## config.mk

```make
export PLATFORM = ihp-sg13g2
export DESIGN_NAME = gpu_sram_arbiter
export DESIGN_NICKNAME = d
export VERILOG_FILES = /design/src/rtl/gpu_sram_arbiter.sv
export SDC_FILE = /design/constraint.sdc
export NUM_CORES = 1
export LEC_CHECK = 0
export ABC_AREA = 1
export BUFFER_PORTS_ARGS = -buffer_cell sg13g2_buf_2
export CORE_ASPECT_RATIO = 0.7
export CORE_MARGIN = 25
export CORE_UTILIZATION = 54
export DETAILED_ROUTE_END_ITERATION = 8
export GPL_TIMING_DRIVEN = 0
export PLACE_DENSITY = 0.95
export SYNTH_ARGS = -nofsm -noshare
export SYNTH_HDL_FRONTEND = slang
export SYNTH_SLANG_ARGS = --single-unit
```

## constraint.sdc

```tcl
create_clock -name clk -period 1.7 [get_ports clk]
set_input_delay 0.085 -clock clk [delete_from_list [all_inputs] [get_ports clk]]
set_output_delay 0.085 -clock clk [all_outputs]
set_load 0.01 [all_outputs]
```

## src/rtl/gpu_sram_arbiter.sv

```systemverilog
// gpu_sram_arbiter: shares the gpu_memcontroller pixel port between two pixel
// writers and one display reader, and sequences frame flushes
// (drain reads -> flush pulse -> settle hold-off -> acknowledge).
module gpu_sram_arbiter #(
  parameter int WIDTH_BITS   = 10,
  parameter int HEIGHT_BITS  = 10,
  parameter int CHANNEL_BITS = 8,
  parameter int RD_LAT       = 2,
  parameter int MAX_RD_RUN   = 4,
  parameter int FLUSH_CYCLES = 8
) (
  input  logic                      clk,
  input  logic                      n_rst,
  input  logic                      wr0_req,
  input  logic [WIDTH_BITS-1:0]     wr0_x,
  input  logic [HEIGHT_BITS-1:0]    wr0_y,
  input  logic [3*CHANNEL_BITS-1:0] wr0_rgb,
  output logic                      wr0_ack,
  input  logic                      wr1_req,
  input  logic [WIDTH_BITS-1:0]     wr1_x,
  input  logic [HEIGHT_BITS-1:0]    wr1_y,
  input  logic [3*CHANNEL_BITS-1:0] wr1_rgb,
  output logic                      wr1_ack,
  input  logic                      rd_req,
  input  logic [WIDTH_BITS-1:0]     rd_x,
  input  logic [HEIGHT_BITS-1:0]    rd_y,
  output logic                      rd_ack,
  output logic                      rd_valid,
  output logic [3*CHANNEL_BITS-1:0] rd_rgb,
  input  logic                      flush_req,
  output logic                      flush_ack,
  output logic                      data_out,
  output logic [CHANNEL_BITS-1:0]   rdata,
  output logic [CHANNEL_BITS-1:0]   gdata,
  output logic [CHANNEL_BITS-1:0]   bdata,
  output logic [WIDTH_BITS-1:0]     adddatax,
  output logic [HEIGHT_BITS-1:0]    adddatay,
  output logic                      flush,
  output logic                      mem_rd,
  input  logic [3*CHANNEL_BITS-1:0] mem_rgb_in
);

  localparam int RGB_W  = 3 * CHANNEL_BITS;
  localparam int RUN_W  = $clog2(MAX_RD_RUN + 1);
  localparam int HOLD_W = $clog2(FLUSH_CYCLES + 1);

  typedef enum logic [1:0] {ST_ARB, ST_DRAIN, ST_FLUSH, ST_HOLD} state_t;

  state_t                  state, state_d;
  logic [HOLD_W-1:0]       hold_cnt, hold_cnt_d;
  logic [RUN_W-1:0]        run_cnt, run_cnt_d;
  logic                    rr_last, rr_last_d;   // 1: wr1 granted last, so wr0 is favoured
  logic [RD_LAT-1:0]       vld_p;                // vld_p[i] high: read return i+1 cycles after mem_rd

  logic                    wr0_ack_d, wr1_ack_d, rd_ack_d;
  logic                    data_out_d, mem_rd_d, flush_d, flush_ack_d;
  logic [CHANNEL_BITS-1:0] rdata_d, gdata_d, bdata_d;
  logic [WIDTH_BITS-1:0]   adddatax_d;
  logic [HEIGHT_BITS-1:0]  adddatay_d;

  logic                    wr0_elig, wr1_elig, rd_elig, wr_any, run_full, sel_wr1, pipe_empty;
  logic [RGB_W-1:0]        wr_rgb;

  // Saturating increment of the read-run counter.
  function automatic logic [RUN_W-1:0] sat_inc(input logic [RUN_W-1:0] v);
    if (v == RUN_W'(MAX_RD_RUN)) return v;
    return v + 1'b1;
  endfunction

  // A port whose ack is high this cycle cannot be granted again at the next edge.
  assign wr0_elig   = wr0_req && !wr0_ack;
  assign wr1_elig   = wr1_req && !wr1_ack;
  assign rd_elig    = rd_req && !rd_ack;
  assign wr_any     = wr0_elig || wr1_elig;
  assign run_full   = (run_cnt == RUN_W'(MAX_RD_RUN));
  assign sel_wr1    = wr1_elig && (!wr0_elig || !rr_last);
  assign wr_rgb     = sel_wr1 ? wr1_rgb : wr0_rgb;
  assign pipe_empty = !mem_rd && (vld_p == '0);

  // Next-state and next-output decode: grant selection and flush sequencing.
  always_comb begin
    state_d     = state;
    hold_cnt_d  = hold_cnt;
    run_cnt_d   = run_cnt;
    rr_last_d   = rr_last;
    wr0_ack_d   = 1'b0;
    wr1_ack_d   = 1'b0;
    rd_ack_d    = 1'b0;
    data_out_d  = 1'b0;
    mem_rd_d    = 1'b0;
    flush_d     = 1'b0;
    flush_ack_d = 1'b0;
    rdata_d     = rdata;
    gdata_d     = gdata;
    bdata_d     = bdata;
    adddatax_d  = adddatax;
    adddatay_d  = adddatay;
    case (state)
      ST_ARB: begin
        if (flush_req && !flush_ack) begin
          state_d   = ST_DRAIN;
          run_cnt_d = '0;
        end else if (rd_elig && !(run_full && wr_any)) begin
          rd_ack_d   = 1'b1;
          mem_rd_d   = 1'b1;
          adddatax_d = rd_x;
          adddatay_d = rd_y;
          run_cnt_d  = wr_any ? sat_inc(run_cnt) : '0;
        end else if (wr_any) begin
          wr0_ack_d  = !sel_wr1;
          wr1_ack_d  = sel_wr1;
          rr_last_d  = sel_wr1;
          data_out_d = 1'b1;
          rdata_d    = wr_rgb[RGB_W-1 -: CHANNEL_BITS];
          gdata_d    = wr_rgb[2*CHANNEL_BITS-1 -: CHANNEL_BITS];
          bdata_d    = wr_rgb[CHANNEL_BITS-1:0];
          adddatax_d = sel_wr1 ? wr1_x : wr0_x;
          adddatay_d = sel_wr1 ? wr1_y : wr0_y;
          run_cnt_d  = '0;
        end else begin
          run_cnt_d = '0;
        end
      end
      ST_DRAIN: begin
        if (pipe_empty) begin
          state_d = ST_FLUSH;
          flush_d = 1'b1;
        end
      end
      ST_FLUSH: begin
        state_d     = ST_HOLD;
        hold_cnt_d  = HOLD_W'(FLUSH_CYCLES - 1);
        flush_ack_d = (FLUSH_CYCLES == 1);
      end
      default: begin
        if (hold_cnt == '0) begin
          state_d = ST_ARB;
        end else begin
          hold_cnt_d  = hold_cnt - 1'b1;
          flush_ack_d = (hold_cnt == HOLD_W'(1));
        end
      end
    endcase
  end

  // State, counters and all memory-side/grant outputs registered.
  always_ff @(posedge clk or negedge n_rst) begin
    if (!n_rst) begin
      state     <= ST_ARB;
      hold_cnt  <= '0;
      run_cnt   <= '0;
      rr_last   <= 1'b1;
      wr0_ack   <= 1'b0;
      wr1_ack   <= 1'b0;
      rd_ack    <= 1'b0;
      data_out  <= 1'b0;
      mem_rd    <= 1'b0;
      flush     <= 1'b0;
      flush_ack <= 1'b0;
      rdata     <= '0;
      gdata     <= '0;
      bdata     <= '0;
      adddatax  <= '0;
      adddatay  <= '0;
    end else begin
      state     <= state_d;
      hold_cnt  <= hold_cnt_d;
      run_cnt   <= run_cnt_d;
      rr_last   <= rr_last_d;
      wr0_ack   <= wr0_ack_d;
      wr1_ack   <= wr1_ack_d;
      rd_ack    <= rd_ack_d;
      data_out  <= data_out_d;
      mem_rd    <= mem_rd_d;
      flush     <= flush_d;
      flush_ack <= flush_ack_d;
      rdata     <= rdata_d;
      gdata     <= gdata_d;
      bdata     <= bdata_d;
      adddatax  <= adddatax_d;
      adddatay  <= adddatay_d;
    end
  end

  // Read-return pipe: track mem_rd for RD_LAT cycles, then capture the pixel.
  always_ff @(posedge clk or negedge n_rst) begin
    if (!n_rst) begin
      vld_p    <= '0;
      rd_valid <= 1'b0;
      rd_rgb   <= '0;
    end else begin
      vld_p[0] <= mem_rd;
      for (int i = 1; i < RD_LAT; i++) vld_p[i] <= vld_p[i-1];
      rd_valid <= vld_p[RD_LAT-1];
      if (vld_p[RD_LAT-1]) rd_rgb <= mem_rgb_in;
    end
  end

endmodule
```

# Word level (Yosys, flattened, before mapping)
# Index checks and enable logic that the tools add are counted.
# word_totals
regBits	87
elab_cells	101
out_inout_bits	76
# classes
addsub	2
muxes	40
bitwise	3
n_reduce_logical	30
eq_ne	8
# ops
cell	n
$mux W10	6
$mux W24	1
$mux W1	23
$mux W3	4
$logic_and A1 B1 Y1	8
$logic_not A1 Y1	8
$pmux W4 S2	1
$mux W2	3
$pmux W2 S3	1
$reduce_and A3 Y1	2
$ne A5 B5 Y1 const B	1
$eq A4 B1 Y1 const B	1
$logic_not A2 Y1	2
$logic_not A4 Y1	1
$mux W4	1
$ne A2 B2 Y1 const B	2
$reduce_and A2 Y1	2
$reduce_and A4 Y1	1
$reduce_bool A4 Y1	1
$sub A4 B1 Y4 const B	1
$add A3 B1 Y3 const B	1
$eq A3 B3 Y1 const B	1
$not A1 Y1	3
$reduce_or A3 Y1	1
other kinds (6)	7

# Logic depth before layout (Yosys ltp)
# Gate-level depths: netlist of the first run.
# logic_depth
depth_word	13
depth_mapped	11

# Worst setup path after synthesis of the first run
# Ideal clock, no wire load.
# synth_path
path_kind	register to register
startpoint	reg wr0_ack
endpoint	reg bdata[6]
stages_incl_launch_ff	12
required_ns	1.580
t_arrival_ns	0.833
n_path_buf	3
setup_slack_ns	0.746
setup_time_ns	0.120
cell_sequence	dfrbpq_1 inv_1 nand2_1 nand2_2 nand2_1 nand2_1 buf_2 nand3_1 buf_4 buf_8 nand2_2 nand2_1
# synth_between
elab_chain_cells	8
elab_cells_between_ends	12
# synth_rtl
element	line	text
start, declared	18	output logic wr0_ack,
start signal, assigned	170	wr0_ack <= wr0_ack_d;
$logic_not A1 Y1 (*)	71	assign wr0_elig = wr0_req && !wr0_ack;
$logic_and A1 B1 Y1 (*)	71	
$logic_or A1 B1 Y1	74	assign wr_any = wr0_elig || wr1_elig;
$logic_and A1 B1 Y1	103	end else if (rd_elig && !(run_full && wr_any)) begin
$logic_not A1 Y1	103	
$logic_and A1 B1 Y1	103	
$not A1 Y1 (no line)	--	
$reduce_and A4 Y1 (no line)	--	
end signal, assigned	179	bdata <= bdata_d;
end, declared	35	output logic [CHANNEL_BITS-1:0] bdata,
# Mark *: on every way between the ends. The rest lies on a longest branch, timed or not.
# A chain may end at the register's enable or synchronous reset.

# Final worst setup path of the first run
# layout_path
startpoint	reg wr0_ack
endpoint	reg rdata[3]
# layout_between
elab_chain_cells	8
elab_cells_between_ends	12
# layout_rtl
element	line	text
$logic_not A1 Y1 (*)	71	
$logic_and A1 B1 Y1 (*)	71	
$logic_or A1 B1 Y1	74	
$logic_and A1 B1 Y1	103	
$logic_not A1 Y1	103	
$logic_and A1 B1 Y1	103	
$not A1 Y1 (no line)	--	
$reduce_and A4 Y1 (no line)	--	
end signal, assigned	177	rdata <= rdata_d;
end, declared	33	output logic [CHANNEL_BITS-1:0] rdata,
# Marked as above.

==> impl_metrics.yaml, run 1 <==
clock_tree:
  clk_path_buf_depth: 2
  cts_max_level: 4
  numCtsBuffers: 17
  cts_tree: "done"
  worstSkewPairLatency_ns: 0.29
  post-cts-setup-buffers: 0
  path_clk_slew_ns: 0.03
  clk_root_buffer_cell: "buf_8"
  cts_num_sinks: 87
grt:
  grtUsageTotal_pct: 11.3
  grt-ovfl-total: 0
  grt_max_degree: 17
  grt_pass1_vias: 4987
  antenna_found_initial: 0
  grt_first_pass_wirelength_mm: 38.3
layout:
  area_delta_synth_final_pct: 40.7
  n_antenna_cell: 0
  postLayoutCellArea_um2: 11800
  ff_latch_area_um2: 4260
  multi_input_area_um2: 3460
  drive_gt1_share_pct: 32.9
  final_nets: 984
  fillers: 600
placement:
  place_area_um2: 10700
  dp_hpwl_mm: 20.7
  gp_congestion: 0.592
  io_buffers: 213
  post-place-ws_ns: 0.0811
floorplan:
  start_util_pct: 55.5
  dieArea_um2: 30700
  core.rowCount: 27
  fp.dieW_um: 199
  tap_cells: 0
  die_y_um: 154
  core-area_um2: 15100
  io_pins: 214
sta:
  rsz0062_at_grt: "false"
  worst_slew_pin_slew_ns: 0.258
  setup_tns_ns: 0
  finalHoldViolations: 0
  finClkSkew_ns: 0.00514
  fin_crit_sh_pct: 97.3
  layout_min_cycle_time_ns: 1.65
  fmax_mhz: 605
  relSlewSlack_pct: 89.7
  finalSetupViolCount: 0
  slew_viol_final: 0
  final.setup.worst_slack_ns: 0.0463
  drv_fanout: 1
critical_path:
  endpoint_kind: "flop"
  crit_type: "reg2reg"
  worstPathRequired_ns: 1.87
  cp-start-kind: "flop"
  cp.arrival_ns: 1.83
  crit_fanout: 8
drt:
  routed_wl_mm: 26.7
  drc: 0
  viasPerCell: 5.89
  routed-via-count: 5027
  dr_wl_metal4_mm: 1.74
  drt_pass1_iterations: 4
  postRouteAntennaNets: 0
  wl_metal2_mm: 14.7
  wl_metal3_mm: 10.3
  avgRoutedWirePerCell_um: 31.3
  drt-initial-drc-count: 465
power_and_ir_drop:
  p_per_area_nw_per_um2: 740
  p_leak_nw: 318
  peakVddDrop_mv: 7.40
logic_synthesis:
  syn_avg_cell_area_um2: 15.4
  synth_top_area_share_pct: 50.8
  syn_area_um2: 8400
  yosysSeqAreaShare_pct: 50.8
  netlist.top_cell.by_area: "dfrbpq_1"
  synthCells: 546
  ys_types: 25
  netlist_top_cells_area: "dfrbpq_1, nand2_1, nand3_1"
  synth_nets: 684
  synth_seq_cells: 87
  yosysWarnings: 1
hold_path:
  min_path_type: "in2reg"
run_status:
  violations: "max-fanout violations"
  status: "finished with violations"
job:
  drv_cap: 0
## critical path: stages (launching register included)
cell,delay [ns]
dfrbpq_1,0.17
inv_1,0.05
nand3b_1,0.09
buf_4,0.09
buf_1,0.16
nand2_1,0.09
buf_8,0.09
buf_1,0.18
buf_4,0.17
buf_2,0.14
nand2_1,0.08
nand2_1,0.06
nand3_1,0.11
nand2_1,0.05
## cell usage in the layout, fill, tap and decap left out
cell type	netlist	final
mux2_1	24	24
nor3_1	2	2
nor2b_1	41	41
buf_16	0	16
buf_8	8	9
nand2b_1	1	1
dfrbpq_1	87	87
nor2_2	3	3
nand2_1	171	171
nor3_2	1	1
buf_2	5	220
or2_1	1	1
nand2_2	21	21
nor2_1	9	9
dlygate4sd3_1	0	21
buf_1	14	59
nand3_1	91	91
nand3b_1	1	1
a21oi_2	1	1
inv_2	2	2
inv_1	38	47
o21ai_1	5	5
nand4_1	2	2
and2_1	1	1
xnor2_1	4	4
a21oi_1	5	5
buf_4	8	8
## final timing paths
check	startpoint	to	slack [ns]	cells past startpoint
min in group asynchronous	n_rst	rd_rgb[3]	0.36	3
max reg2reg	wr0_ack	rdata[3]	0.05	13
max in group asynchronous	n_rst	vld_p[1]	1.02	4
max	wr0_ack	rdata[3]	0.05	13
min	mem_rgb_in[20]	rd_rgb[20]	0.01	2
min reg2reg	vld_p[1]	rd_valid	0.20	0
## registers in the layout, indices dropped and copies added (netlist names), 2 cells and up
name      count
adddatay     10
hold_cnt      4
adddatax     10
gdata         8
vld_p         2
rdata         8
bdata         8
run_cnt       3
rd_rgb       24
state         2
## cells in the mapped netlist
library cell / count
a21oi_2: 1
nor3_2: 1
or2_1: 1
nor2b_1: 41
nor2_2: 3
inv_1: 38
buf_2: 5
nand2b_1: 1
inv_2: 2
o21ai_1: 5
buf_1: 14
buf_4: 8
nand2_1: 171
a21oi_1: 5
nand4_1: 2
nor3_1: 2
buf_8: 8
xnor2_1: 4
nor2_1: 9
nand2_2: 21
mux2_1: 24
and2_1: 1
nand3b_1: 1
dfrbpq_1: 87
nand3_1: 91
## logic make-up after synthesis
kind of cell | share of synthesized area (%)
AND/OR/NAND/NOR | 34.1
flip-flops | 50.8
XOR/XNOR | 0.692
AO/OA/AOI/OAI | 1.25
buffers and inverters | 8.02
multiplexers | 5.19
## where the power goes
group	internal, mW	total (mW)	switching, mW
clock network	1.42	2.11	0.688
registers	3.98	4.35	0.367
logic	1.08	2.27	1.20
## metrics by stage
| stage | cells | power [mW] | utilization (%) | hold slack (ns) |
|---|---|---|---|---|
| after floorplan | 546 | 5.35 | - | 0.182 |
| after global routing | 853 | 9.07 | 78.0 | 0.00231 |
| after global placement | 759 | 6.33 | 68.2 | 0.194 |
| after CTS | 852 | 8.68 | 77.9 | 0.00164 |
| final | 853 | 8.74 | 78.0 | 0.0115 |
| after detailed placement | 806 | 6.54 | 70.5 | 0.194 |
## timing repair
action | in CTS | in global routing
hold endpoints to repair | 20 | 1
endpoints found under the setup margin | 0 | 16
gates resized for setup | 0 | 2
hold buffers | 20 | 1
## final cells by class
cell class                      count  share of cell area [%]
Buffer                             35                    3.82
Clock buffer                       17                    6.34
Clock inverter                      9                   0.415
Inverter                           40                    1.87
Multi-Input combinational cell    384                    29.3
Sequential cell                    87                    36.1
Timing Repair Buffer              281                    22.2
## layer usage
metal | vias to the layer above | GRT usage, % | part of all wire, %
Metal5 | - | 0 | 0.067
Metal4 | 4 | 0.926 | 6.5
Metal3 | 254 | 15.3 | 38
Metal2 | 2358 | 30.7 | 55
Metal1 | 2411 | - | -
Note: power is estimated with default switching activity, not from simulation.
==> inputs of run 2 (changes only) <==
- RECOVER_POWER: default -> 100
- SLEW_MARGIN: default -> 30
==> impl_metrics.yaml, run 2 (synthesized netlist as in run 1, its figures left out) <==
layout:
  n_antenna_cell: 0
  final_nets: 984
  fillers: 650
  ff_latch_area_um2: 4260
  largest_register_ffs: 24
  layout_common_cells: "nand2_1, buf_2, buf_1"
  regMostFlops: "rd_rgb"
  final_util_pct: 76.8
  area_delta_synth_final_pct: 38.4
  multi_input_area_um2: 3440
  drive_gt1_share_pct: 23.0
  reg_top3: "rd_rgb (24), adddatax (10), adddatay (10)"
  final_common_cell: "nand2_1"
clock_tree:
  clk_path_buf_depth: 2
  cts_max_level: 4
  cts_num_sinks: 87
  path_clk_slew_ns: 0.03
  post-cts-setup-buffers: 0
  numCtsBuffers: 17
  worstSkewPairLatency_ns: 0.29
  cts_tree: "done"
  clk_root_buffer_cell: "buf_8"
critical_path:
  cp_common_cell: "nand2_1"
  worstPathRequired_ns: 1.87
  worst_path_max_delay_cell: "dfrbpq_1"
  crit_type: "reg2reg"
  r2r_slack_ns: 0.05
  cp.arrival_ns: 1.82
  endpoint_kind: "flop"
  max_stage_delay_ns: 0.18
  crit_fanout: 8
  cp-start-kind: "flop"
  worstPathCellList: "inv_1 -> nand3b_1 -> buf_4 -> buf_1 -> nand2_1 -> buf_8 -> buf_1 -> buf_4 -> buf_2 -> nand2_1 -> nand2_1 -> nand3_1 -> nand2_1"
run_status:
  status: "finished with violations"
  violations: "max-fanout violations"
drt:
  wl_metal3_mm: 10.3
  drc: 0
  dr_wl_metal4_mm: 1.86
  routed_wl_mm: 26.7
  routed-via-count: 5039
  drt_pass1_iterations: 4
  avgRoutedWirePerCell_um: 31.3
  postRouteAntennaNets: 0
  viasPerCell: 5.91
  wl_metal2_mm: 14.5
  drt-initial-drc-count: 463
placement:
  dp_hpwl_mm: 20.7
  gp_congestion: 0.592
  io_buffers: 213
power_and_ir_drop:
  clkPwrFrac_pct: 24.7
  p_per_area_nw_per_um2: 736
  power.switching_mw: 2.22
  p_int_mw: 6.32
  p_comb_share_pct: 24.6
  pwr-share-seq_pct: 50.7
  peakVddDrop_mv: 10.5
  switching_share_pct: 26.0
  p_leak_nw: 315
sta:
  relSlewSlack_pct: 89.2
  slew_viol_final: 0
  layout_min_cycle_time_ns: 1.65
  finalSetupViolCount: 0
  drv_fanout: 1
  setup_tns_ns: 0
  rsz0062_at_grt: "false"
  fmax_mhz: 606
  finClkSkew_ns: 0.00344
  worst_slew_pin_slew_ns: 0.271
  finalHoldViolations: 0
  fin_crit_sh_pct: 97.1
floorplan:
  start_util_pct: 55.5
  io_pins: 214
  core.rowCount: 27
  die_y_um: 154
  tap_cells: 0
  fp.dieW_um: 199
  core-area_um2: 15100
  dieArea_um2: 30700
job:
  drv_cap: 0
grt:
  grt_max_degree: 17
  grt_first_pass_wirelength_mm: 38.3
  antenna_found_initial: 0
  grt_pass1_vias: 4987
  grt-ovfl-total: 0
  grtUsageTotal_pct: 11.3
hold_path:
  min_path_type: "in2reg"
run 2: cell count changes in the layout (fill, tap and decap cells not counted):
cell,before,now
nand2_1,171,172
nor2_2,3,1
nor2_1,9,11
buf_1,59,140
a21oi_2,1,0
nand2_2,21,20
a21oi_1,5,6
buf_2,220,143
buf_8,9,8
buf_4,8,5
run 2: area by class of cell:
type	instances	share of cell area [%]
Buffer	35	3.54
Multi-Input combinational cell	384	29.6
Clock buffer	17	6.45
Timing Repair Buffer	281	21.4
Clock inverter	9	0.422
Sequential cell	87	36.7
Inverter	40	1.91
run 2: through the flow:
| stage | power [mW] | worst slack (ns) | instance area (um2) | hold slack (ns) | cells |
|---|---|---|---|---|---|
| after floorplan | 5.35 | 0.746 | 8400 | 0.182 | 546 |
| after global placement | 6.33 | 0.357 | 10300 | 0.194 | 759 |
| after detailed placement | 6.54 | 0.0811 | 10700 | 0.194 | 806 |
| after CTS | 8.68 | 0.0243 | 11800 | 0.00164 | 852 |
| after global routing | 8.89 | 0.00157 | 11600 | 0.00231 | 853 |
| final | 8.55 | 0.0499 | 11600 | 0.00535 | 853 |
run 2: timing repair:
action | 4_1_cts | 5_1_grt
resized for setup | 0 | 2
hold buffers | 20 | 1
endpoints found under the hold margin | 20 | 1
setup endpoints to repair | 0 | 16
run 2: path summary, 6_finish.rpt:
kind | from | to | cells after the start
min in group asynchronous | n_rst | rd_valid | 3
worst max-delay path | wr0_ack | rdata[3] | 13
worst min-delay path | mem_rgb_in[20] | rd_rgb[20] | 2
max in group asynchronous | n_rst | gdata[7] | 4
worst max register to register | wr0_ack | rdata[3] | 13
worst min register to register | vld_p[1] | rd_valid | 0
run 2: power by group through the flow:
stage	Clock (mW)	Combinational, mW	Sequential, mW
floorplan	0	0.919	4.43
global placement	0	2.04	4.30
detailed placement	0	2.20	4.34
CTS	2.09	2.25	4.33
global route	2.20	2.30	4.39
finish	2.11	2.10	4.34
run 2: routing by layer:
layer   vias up  part of all wire, %  global-route usage (%)
Metal1     2405                    -                       -
Metal2     2375                   54                    30.7
Metal3      259                   39                    15.3
Metal4        0                  7.0                   0.926
Metal5        -                    0                       0
run 2: critical path: cells and delay by family, from the launching register on:
kind	cells	cell delay [ns]
flip-flops	1	0.18
buffers and inverters	7	0.87
AND/OR/NAND/NOR	6	0.48
==> inputs of run 3 (changes only) <==
- RECOVER_POWER: 100 -> default
- clock period: 1.7 -> 2 ns (I/O delays scaled with it)
==> impl_metrics.yaml, run 3 (synthesized netlist as in run 1, its figures left out) <==
sta:
  finClkSkew_ns: 0.00509
  finalHoldViolations: 0
  slew_viol_final: 0
  finalSetupViolCount: 0
  setup_tns_ns: 0
  fmax_mhz: 583
  rsz0062_at_grt: "false"
  hold_ws_ns: 0.0102
  layout_min_cycle_time_ns: 1.71
  final.setup.worst_slack_ns: 0.285
  relSlewSlack_pct: 90.1
  worst_slew_pin_slew_ns: 0.247
  fin_crit_sh_pct: 85.7
  drv_fanout: 1
clock_tree:
  cts_resized: 0
  clk_path_buf_depth: 2
  cts_num_sinks: 87
  cts_tree: "done"
  worstSkewPairLatency_ns: 0.29
  clk_root_buffer_cell: "buf_8"
  cts_max_level: 4
  numCtsBuffers: 17
  path_clk_slew_ns: 0.03
layout:
  n_antenna_cell: 0
  regMostFlops: "rd_rgb"
  final_util_pct: 77.2
  area_delta_synth_final_pct: 39.1
  final_common_cell: "buf_2"
  reg_top3: "rd_rgb (24), adddatax (10), adddatay (10)"
  layout_common_cells: "buf_2, nand2_1, nand3_1"
  final_nets: 976
  largest_register_ffs: 24
  drive_gt1_share_pct: 33.0
floorplan:
  io_pins: 214
  start_util_pct: 55.5
  fp.dieW_um: 199
  die_y_um: 154
  dieArea_um2: 30700
  core-area_um2: 15100
  core.rowCount: 27
  tap_cells: 0
critical_path:
  worstPathCellList: "inv_1 -> nand3b_1 -> buf_4 -> buf_1 -> nand2_1 -> buf_8 -> buf_1 -> buf_4 -> buf_1 -> nand2_1 -> nand2_1 -> nand3_1 -> nand2_1"
  critPathTopFamily: "buffers and inverters"
  cp.arrival_ns: 1.89
  crit_type: "reg2reg"
  worst_path_max_delay_cell: "buf_1"
  worstPathRequired_ns: 2.17
  cp_common_cell: "nand2_1"
  max_stage_delay_ns: 0.19
  cp-start-kind: "flop"
  crit_fanout: 8
  cp.buffers_inverters: 7
  endpoint_kind: "flop"
power_and_ir_drop:
  total_power_mw: 7.37
  pwr-share-seq_pct: 50.0
  clkPwrFrac_pct: 24.1
  power.switching_mw: 1.87
  p_comb_share_pct: 25.9
  peakVddDrop_mv: 8.38
  p_per_area_nw_per_um2: 631
  p_leak_nw: 322
  switching_share_pct: 25.4
  p_int_mw: 5.50
hold_path:
  min_path_type: "in2reg"
grt:
  grt-ovfl-total: 0
  antenna_found_initial: 0
  grt_max_degree: 17
  grt_pass1_vias: 4888
  grtUsageTotal_pct: 10.9
  grt_first_pass_wirelength_mm: 37.1
drt:
  routed-via-count: 4983
  wl_metal3_mm: 9.95
  drt-initial-drc-count: 411
  wl_metal2_mm: 14.5
  drc: 0
  drt_pass1_iterations: 5
  routed_wl_mm: 26.0
  dr_wl_metal4_mm: 1.48
  viasPerCell: 5.90
  postRouteAntennaNets: 0
  avgRoutedWirePerCell_um: 30.8
placement:
  dp_hpwl_mm: 20.7
  gp_congestion: 0.592
  post-place-ws_ns: 0.381
  io_buffers: 213
run_status:
  status: "finished with violations"
  violations: "max-fanout violations"
job:
  drv_cap: 0
[run 3: layout make-up]
type / count / area (um2)
Clock buffer: 17 / 749
Multi-Input combinational cell: 384 / 3460
Buffer: 35 / 452
Timing Repair Buffer: 273 / 2490
Sequential cell: 87 / 4260
Inverter: 40 / 221
Fill cell: 617 / 3460
Clock inverter: 9 / 49.0
[run 3: per-stage QoR]
stage,instances,instance area [um2]
global route,845,11700
detailed placement,806,10700
floorplan,546,8400
finish,845,11700
CTS,843,11600
global placement,759,10300
[run 3: timing repair]
item / CTS / global route
endpoints found under the hold margin: 11 / 2
hold buffers: 11 / 2
setup buffers: 0 / 0
[run 3: worst paths after layout]
check / from / end / slack [ns] / depth (start not counted)
min: mem_rgb_in[15] / rd_rgb[15] / 0.01 / 2
max in group asynchronous: n_rst / adddatay[7] / 1.27 / 4
max: wr0_ack / rdata[3] / 0.29 / 13
min in group asynchronous: n_rst / rd_valid / 0.41 / 3
min reg2reg: vld_p[1] / rd_valid / 0.20 / 0
max reg2reg: wr0_ack / rdata[3] / 0.29 / 13
[run 3: power groups by stage]
stage / sequential [mW] / clock [mW] / combinational [mW]
after global routing: 3.74 / 1.86 / 2.07
after detailed placement: 3.69 / 0 / 1.87
final: 3.68 / 1.78 / 1.91
after floorplan: 3.77 / 0 / 0.781
after global placement: 3.65 / 0 / 1.73
after CTS: 3.68 / 1.78 / 1.90
[run 3: per-layer routing]
layer / part of all wire, % / GRT usage [%] / vias to the layer above
Metal3: 38 / 15.0 / 265
Metal2: 56 / 29.7 / 2320
Metal4: 5.7 / 0.550 / 6
Metal5: 0.27 / 0 / -
Metal1: - / - / 2392
